**src/rtl/qam64_det_sched.sv**
```systemverilog
// qam64_det_sched: round-robin scheduler sharing one 64-QAM LLR detector between two frame sources.
// Optional WAIT_DONE watchdog enabled by defining QAM64_SCHED_WDOG_EN.
module qam64_det_sched #(
    parameter int DW      = 12,
    parameter int N_R     = 36,
    parameter int N_Y     = 8,
    parameter int TIMEOUT = 255
) (
    input  logic          clk,
    input  logic          rst,
    input  logic [1:0]    req,
    output logic [1:0]    gnt,
    output logic [1:0]    done_ack,
    output logic [5:0]    rd_addr,
    output logic          r_rd_en,
    output logic          y_rd_en,
    input  logic [DW-1:0] r_rdata0,
    input  logic [DW-1:0] r_rdata1,
    input  logic [DW-1:0] y_rdata0,
    input  logic [DW-1:0] y_rdata1,
    output logic          det_start,
    output logic [DW-1:0] det_r,
    output logic          det_r_vld,
    output logic [DW-1:0] det_y,
    output logic          det_y_vld,
    input  logic          det_done,
    output logic          src_id,
    output logic          busy,
    output logic          err
);
    typedef enum logic [1:0] {IDLE, FETCH, DRAIN, WAIT_DONE} state_t;
    state_t     state_q, state_d;
    logic [5:0] cnt_q, cnt_d;
    logic [1:0] gnt_q, gnt_d, ack_q, ack_d;
    logic       src_q, src_d, prio_q, prio_d, err_q, err_d, r_vld_q, y_vld_q;
    logic       tmo;
`ifdef QAM64_SCHED_WDOG_EN
    logic [7:0] wd_q;
    assign tmo = state_q == WAIT_DONE && !det_done && wd_q == 8'(TIMEOUT - 1);
    always_ff @(posedge clk)
        wd_q <= (rst || state_q != WAIT_DONE) ? 8'd0 : wd_q + 8'd1;
`else
    assign tmo = 1'b0;
`endif
    always_comb begin
        state_d = state_q;
        cnt_d   = cnt_q;
        gnt_d   = gnt_q;
        src_d   = src_q;
        prio_d  = prio_q;
        ack_d   = 2'b00;
        err_d   = 1'b0;
        unique case (state_q)
            IDLE: if (|req) begin
                // prio_q names the source that wins a tie: the one not served last
                src_d   = (req == 2'b11) ? prio_q : req[1];
                gnt_d   = {src_d, ~src_d};
                cnt_d   = '0;
                state_d = FETCH;
            end
            FETCH: begin
                cnt_d = cnt_q + 6'd1;
                if (cnt_q == 6'(N_R - 1)) begin
                    cnt_d   = '0;
                    state_d = DRAIN;
                end
            end
            DRAIN: state_d = WAIT_DONE;
            WAIT_DONE: if (det_done || tmo) begin
                state_d = IDLE;
                gnt_d   = 2'b00;
                prio_d  = ~src_q;
                ack_d   = det_done ? {src_q, ~src_q} : 2'b00;
                err_d   = tmo;
            end
            default: state_d = IDLE;
        endcase
    end
    always_ff @(posedge clk) begin
        if (rst) begin
            state_q <= IDLE;
            cnt_q   <= '0;
            gnt_q   <= '0;
            src_q   <= 1'b0;
            prio_q  <= 1'b0;
            ack_q   <= '0;
            err_q   <= 1'b0;
            r_vld_q <= 1'b0;
            y_vld_q <= 1'b0;
        end else begin
            state_q <= state_d;
            cnt_q   <= cnt_d;
            gnt_q   <= gnt_d;
            src_q   <= src_d;
            prio_q  <= prio_d;
            ack_q   <= ack_d;
            err_q   <= err_d;
            r_vld_q <= r_rd_en;
            y_vld_q <= y_rd_en;
        end
    end
    // Memory data lands one cycle after the strobe, so the delayed strobe qualifies the mux
    assign r_rd_en   = state_q == FETCH;
    assign y_rd_en   = r_rd_en && cnt_q < 6'(N_Y);
    assign rd_addr   = r_rd_en ? cnt_q : 6'd0;
    assign det_start = r_rd_en && cnt_q == 6'd0;
    assign det_r_vld = r_vld_q;
    assign det_y_vld = y_vld_q;
    assign det_r     = r_vld_q ? (src_q ? r_rdata1 : r_rdata0) : '0;
    assign det_y     = y_vld_q ? (src_q ? y_rdata1 : y_rdata0) : '0;
    assign gnt       = gnt_q;
    assign done_ack  = ack_q;
    assign src_id    = src_q;
    assign busy      = state_q != IDLE;
    assign err       = err_q;
endmodule

```
**config.mk**
```make
export PLATFORM = asap7
export DESIGN_NAME = qam64_det_sched
export DESIGN_NICKNAME = d
export VERILOG_FILES = /design/src/rtl/qam64_det_sched.sv
export SDC_FILE = /design/constraint.sdc
export NUM_CORES = 1
export LEC_CHECK = 0
export BUFFER_PORTS_ARGS = -buffer_cell BUFx2_ASAP7_75t_R
export CAP_MARGIN = 15
export CORE_MARGIN = 1
export CORE_UTILIZATION = 49
export CORNER = TC
export CTS_BUF_LIST = BUFx4_ASAP7_75t_R
export CTS_CLUSTER_SIZE = 24
export DETAILED_ROUTE_END_ITERATION = 12
export PLACE_DENSITY = 0.84
export SYNTH_ARGS = -nofsm -noshare
export SYNTH_HDL_FRONTEND = slang
export SYNTH_SLANG_ARGS = --single-unit
```
**constraint.sdc**
```tcl
# times in ps, capacitances in fF
create_clock -name clk -period 320 [get_ports clk]
set_input_delay 16 -clock clk [delete_from_list [all_inputs] [get_ports clk]]
set_output_delay 16 -clock clk [all_outputs]
set_load 2 [all_outputs]
```
==> flow_summary.json, run 1 <==
{
  "num-fill-cells": 227,
  "ys_seq_elements": 16,
  "multi_input_area_um2": 12.7,
  "worstSetupPathType": "reg -> out",
  "cts_tree": "built",
  "ys_async_sr_fraction_pct": 0,
  "root_buffer": "BUFx4",
  "row_count": 23,
  "start_util_pct": 50.0,
  "crit_chain": "INVx8, NAND2x2, INVx6, AND3x4, AND4x2, BUFx2",
  "cts_sinks": 16,
  "tightest_slew_ps": 159,
  "wl_m4_um": 86,
  "num_antenna_cells": 0,
  "regArea_um2": 4.67,
  "leakagePower_nw": 25.4,
  "dieArea_um2": 68.9,
  "avgViaCountPerCell": 5.81,
  "fmax_ghz": 3.28,
  "drtPass1Iterations": 3,
  "drv_slew": 0,
  "required_ps": 304,
  "synth_flop_cell": "DFFHQNx1",
  "synth_fp_nets": 231,
  "cts_buffer_depth": 2,
  "syn_inst": 178,
  "crit_arrival_ps": 289,
  "syn_avg_cell_area_um2": 0.109,
  "final_antenna_net_count": 0,
  "wl_m2_um": 170,
  "port_buffers": 93,
  "post_cts_resized": 0,
  "crit_path_max_fanout": 10,
  "final_nets": 319,
  "wl_m3_um": 189,
  "core_area_um2": 38.9,
  "finalHoldViolations": 0,
  "cts-buffers-inserted": 3,
  "routed_wl_um": 480,
  "finalSetupTns_ps": 0,
  "place_congestion": 0.527,
  "crit_path_end_kind": "primary output",
  "drive_gt1_share_pct": 64.8,
  "fp.dieW_um": 8.30,
  "rsz0062_at_grt": "false",
  "synthDistinctLibCells": 28,
  "grt_use_total_pct": 8.35,
  "drt_iter0_drc": 39,
  "period_needed_ps": 305,
  "finalSetupViolations": 0,
  "yosysWarnings": 1,
  "peakVddDrop_uv": 2000,
  "min_path_type": "in -> reg",
  "p_per_area_nw_per_um2": 5780,
  "wl_per_cell_um": 1.55,
  "io_pins": 95,
  "final_util_pct": 69.3,
  "die_h_um": 8.30,
  "area_delta_synth_final_pct": 38.5,
  "synth_area_um2": 19.5,
  "h-tree-depth": 1,
  "status": "finished, final reports clean",
  "vias": 1800,
  "overflow": 0,
  "clock_skew_ps": 2.28,
  "dpl.hpwl_um": 390,
  "grt_pass1_wl_um": 753,
  "clock_latency_ps": 49,
  "seq_area_frac_synth_pct": 24.0,
  "maxCapViolCount": 0,
  "grt_max_degree": 29,
  "drc": 0,
  "fin_crit_sh_pct": 95.3,
  "max_stage_delay_ps": 90,
  "grt_pass1_vias": 1703,
  "start_kind": "flop",
  "maxSlewHeadroom_pct": 50.4,
  "cp_slowest_cell": "DFFHQNx1",
  "clk_pin_slew_ps": 19
}
## worst max-delay path, delay by kind of cell (launching register included)
family / cells / cell delay [ps]
DFF: 1 / 90
and+or+nand+nor: 3 / 88
buffers and inverters: 3 / 59
## power breakdown
| part | internal (mW) | switching [mW] | leakage (nW) |
|---|---|---|---|
| sequential | 0.0613 | 0.00335 | 3.55 |
| combinational | 0.0335 | 0.0235 | 21.5 |
| clock | 0.0170 | 0.0172 | 0.358 |
| total | 0.112 | 0.0441 | 25.4 |
## final cells by class
type	instances	share of cell area [%]
Sequential cell	16	17.3
Timing Repair Buffer	96	26.0
Tap cell	46	4.98
Multi-Input combinational cell	132	47.2
Clock buffer	3	1.14
Inverter	16	3.24
Tie cell	1	0.162
## synth_stat cells (all sizes together) (3+ instances only)
| cell type | n | area share, % |
|---|---|---|
| INV | 16 | 4.5 |
| NAND2 | 7 | 3.4 |
| AO21 | 29 | 13 |
| AND2 | 54 | 24 |
| AND3 | 7 | 3.7 |
| NOR2 | 7 | 3.4 |
| DFFHQN | 16 | 24 |
| BUF | 13 | 6.0 |
| AND4 | 3 | 1.6 |
| OA211 | 7 | 4.2 |
| OA21 | 5 | 2.6 |
## flip-flops by register name (all words and copies together) (netlist names)
register and flops:
cnt_q 6, done_ack 2, gnt 2, state_q 2, det_r_vld 1, det_y_vld 1, prio_q 1, src_id 1
## path summary, 6_finish.rpt
kind / depth (start not counted) / slack [ps] / start / end
worst max-delay path: 6 / 15 / state_q[0] / det_start
worst min register to register: 2 / 71 / gnt[1] / gnt[1]
worst max register to register: 4 / 79 / state_q[1] / gnt[1]
worst min-delay path: 4 / 5 / rst / done_ack[1]
## placed cells by master (no fill, tap or decap), types with 2 or more instances in the layout
cell,Yosys,routed
BUFx2,10,95
AND2x2,54,54
AO21x1,29,29
DFFHQNx1,16,16
INVx1,14,14
OA211x2,7,7
NAND2x1,6,6
NOR2x1,6,6
AND3x1,6,6
OA21x2,5,5
BUFx4,0,3
OAI22x1,2,2
OR3x1,2,2
AND5x1,2,2
AOI211x1,2,2
AND4x1,2,2
XNOR2x1,2,2
## cells by family (layout without fill, tap and decap cells)
group	after synthesis	count (layout)	synth area share, %
and+or+nand+nor	83	83	39.2
AOI/OAI and AO/OA	47	47	24.3
buffers and inverters	29	115	10.5
DFF	16	16	24.0
xor gates and xnor gates	2	2	1.80
other	1	1	0.225
## through the flow
| stage | instance area (um^2) | setup slack (ps) | hold WS (ps) | cells | power [mW] |
|---|---|---|---|---|---|
| 2_1_floorplan | 19.5 | 112 | 10.7 | 178 | 0.106 |
| 3_3_place_gp | 26.5 | 75.3 | 33.9 | 305 | 0.123 |
| 3_5_place_dp | 26.5 | 73.1 | 34.3 | 305 | 0.123 |
| 4_1_cts | 27.0 | 16.7 | 5.15 | 310 | 0.156 |
| 5_1_grt | 27.0 | 7.11 | 6.84 | 310 | 0.160 |
| 6_report | 27.0 | 14.9 | 5.39 | 310 | 0.156 |
## what timing repair did
action	in CTS	in global routing
hold buffers	2	0
hold endpoints to repair	3	0
setup buffers	0	0
## routing by layer
layer | share of wire [%] | global-route usage (%)
M7 | 0 | 0
M6 | 0 | 0
M5 | 6.9 | 2.37
M4 | 18 | 4.63
M3 | 39 | 15.5
M2 | 35 | 18.5
No activity file was read; power rests on OpenSTA's default activity.
==> inputs of run 2 (changes only) <==
CORE_UTILIZATION = 46   (was 49)
PLACE_DENSITY = 0.8   (was 0.84)
clock period = 350 ps   (was 320 ps; I/O delays follow)
==> flow_summary.json, run 2 (synthesis gave the netlist of run 1 again) <==
{
  "post_cts_resized": 0,
  "seq_power_share_pct": 41.4,
  "rsz0062_at_grt": "false",
  "final_util_pct": 67.6,
  "dieArea_um2": 72.3,
  "cts-buffers-inserted": 3,
  "clockPowerShare_pct": 22.1,
  "io_pins": 95,
  "dp_slack_ps": 100,
  "wl_m3_um": 189,
  "finalHoldViolations": 0,
  "start_kind": "flop",
  "final_nets": 319,
  "grt_pass1_wl_um": 758,
  "dpl.hpwl_um": 409,
  "vias": 1836,
  "cts_sinks": 16,
  "power_uw": 143,
  "tightest_slew_ps": 161,
  "drive_gt1_share_pct": 64.8,
  "drc": 0,
  "clk_pin_slew_ps": 19,
  "required_ps": 333,
  "cts_buffer_depth": 2,
  "clock_latency_ps": 50,
  "port_buffers": 93,
  "clock_skew_ps": 2.30,
  "fin_crit_sh_pct": 87.4,
  "crit_path_end_kind": "primary output",
  "maxCapViolCount": 0,
  "num_antenna_cells": 0,
  "intPower_uw": 102,
  "routed_wl_um": 491,
  "final_antenna_net_count": 0,
  "worstSetupPathType": "reg -> out",
  "row_count": 23,
  "min_path_type": "in -> reg",
  "finalSetupTns_ps": 0,
  "overflow": 0,
  "start_util_pct": 48.8,
  "layout_commonest_cell": "BUFx2",
  "largest_reg_flops": 6,
  "final_cell_mix": "BUFx2 (95), AND2x2 (54), AO21x1 (29)",
  "root_buffer": "BUFx4",
  "peakVddDrop_uv": 2110,
  "status": "finished, final reports clean",
  "core_area_um2": 39.9,
  "maxSlewHeadroom_pct": 49.6,
  "drtPass1Iterations": 2,
  "grt_use_total_pct": 8.20,
  "wl_m2_um": 171,
  "wl_m4_um": 88,
  "fin_area_um2": 27.0,
  "wl_per_cell_um": 1.58,
  "netSwitchingPower_uw": 40.6,
  "crit_arrival_ps": 289,
  "crit_path_max_fanout": 10,
  "grt_pass1_vias": 1737,
  "fmax_ghz": 3.27,
  "placed_area_um2": 26.5,
  "fp.dieW_um": 8.50,
  "h-tree-depth": 1,
  "leakagePower_nw": 25.4,
  "finalSetupViolations": 0,
  "place_congestion": 0.519,
  "fin_ws_ps": 44.0,
  "p_per_area_nw_per_um2": 5300,
  "die_h_um": 8.50,
  "drv_slew": 0,
  "cts_tree": "built",
  "p_comb_share_pct": 36.5,
  "period_needed_ps": 306,
  "top_register": "cnt_q",
  "grt_max_degree": 29,
  "p_sw_share_pct": 28.4,
  "avgViaCountPerCell": 5.92,
  "area_delta_synth_final_pct": 38.5,
  "drt_iter0_drc": 25
}
run 2: cell counts in the layout (fill, tap and decap cells not counted):
No cell type changed its count.
run 2: critical path, stage by stage (launching register included):
cell,delay [ps]
DFFHQNx1,89
INVx8,22
NAND2x2,25
INVx6,15
AND3x4,29
AND4x2,34
BUFx2,22
run 2: final timing paths:
kind                    from           to  slack (ps)  cells after the start
setup reg to reg  state_q[1]       gnt[1]         110                      4
hold reg to reg       gnt[1]       gnt[1]          72                      2
setup / recovery  state_q[0]    det_start          44                      6
hold / removal           rst  done_ack[1]           7                      4
run 2: cell type report:
cell class,instances,area [um^2]
Clock buffer,3,0.306
Fill cell,247,12.9
Inverter,16,0.875
Multi-Input combinational cell,132,12.7
Sequential cell,16,4.67
Tap cell,46,1.34
Tie cell,1,0.0437
Timing Repair Buffer,96,7.01
run 2: metal layers:
| layer | vias up | track usage, % | part of all wire [%] |
|---|---|---|---|
| M3 | 152 | 14.3 | 38 |
| M6 | 0 | 0 | 0 |
| M5 | 0 | 2.88 | 8.4 |
| M7 | - | 0 | 0 |
| M2 | 886 | 19.3 | 35 |
| M1 | 754 | - | - |
| M4 | 44 | 3.87 | 18 |
run 2: stage by stage:
stage	cells	hold WS [ps]
5_1_grt	310	7.69
3_5_place_dp	305	35.5
6_report	310	6.92
4_1_cts	310	6.69
3_3_place_gp	305	35.7
2_1_floorplan	178	12.2
run 2: power by group through the flow:
stage               sequential [mW]  combinational (mW)  clock [mW]
global placement             0.0611              0.0516           0
floorplan                    0.0588              0.0380           0
detailed placement           0.0611              0.0520           0
finish                       0.0591              0.0521      0.0316
global route                 0.0592              0.0547      0.0336
CTS                          0.0591              0.0525      0.0317
run 2: repair_timing:
item / CTS / global route
hold buffers: 2 / 0
hold endpoints to repair: 3 / 0
setup buffers: 0 / 0
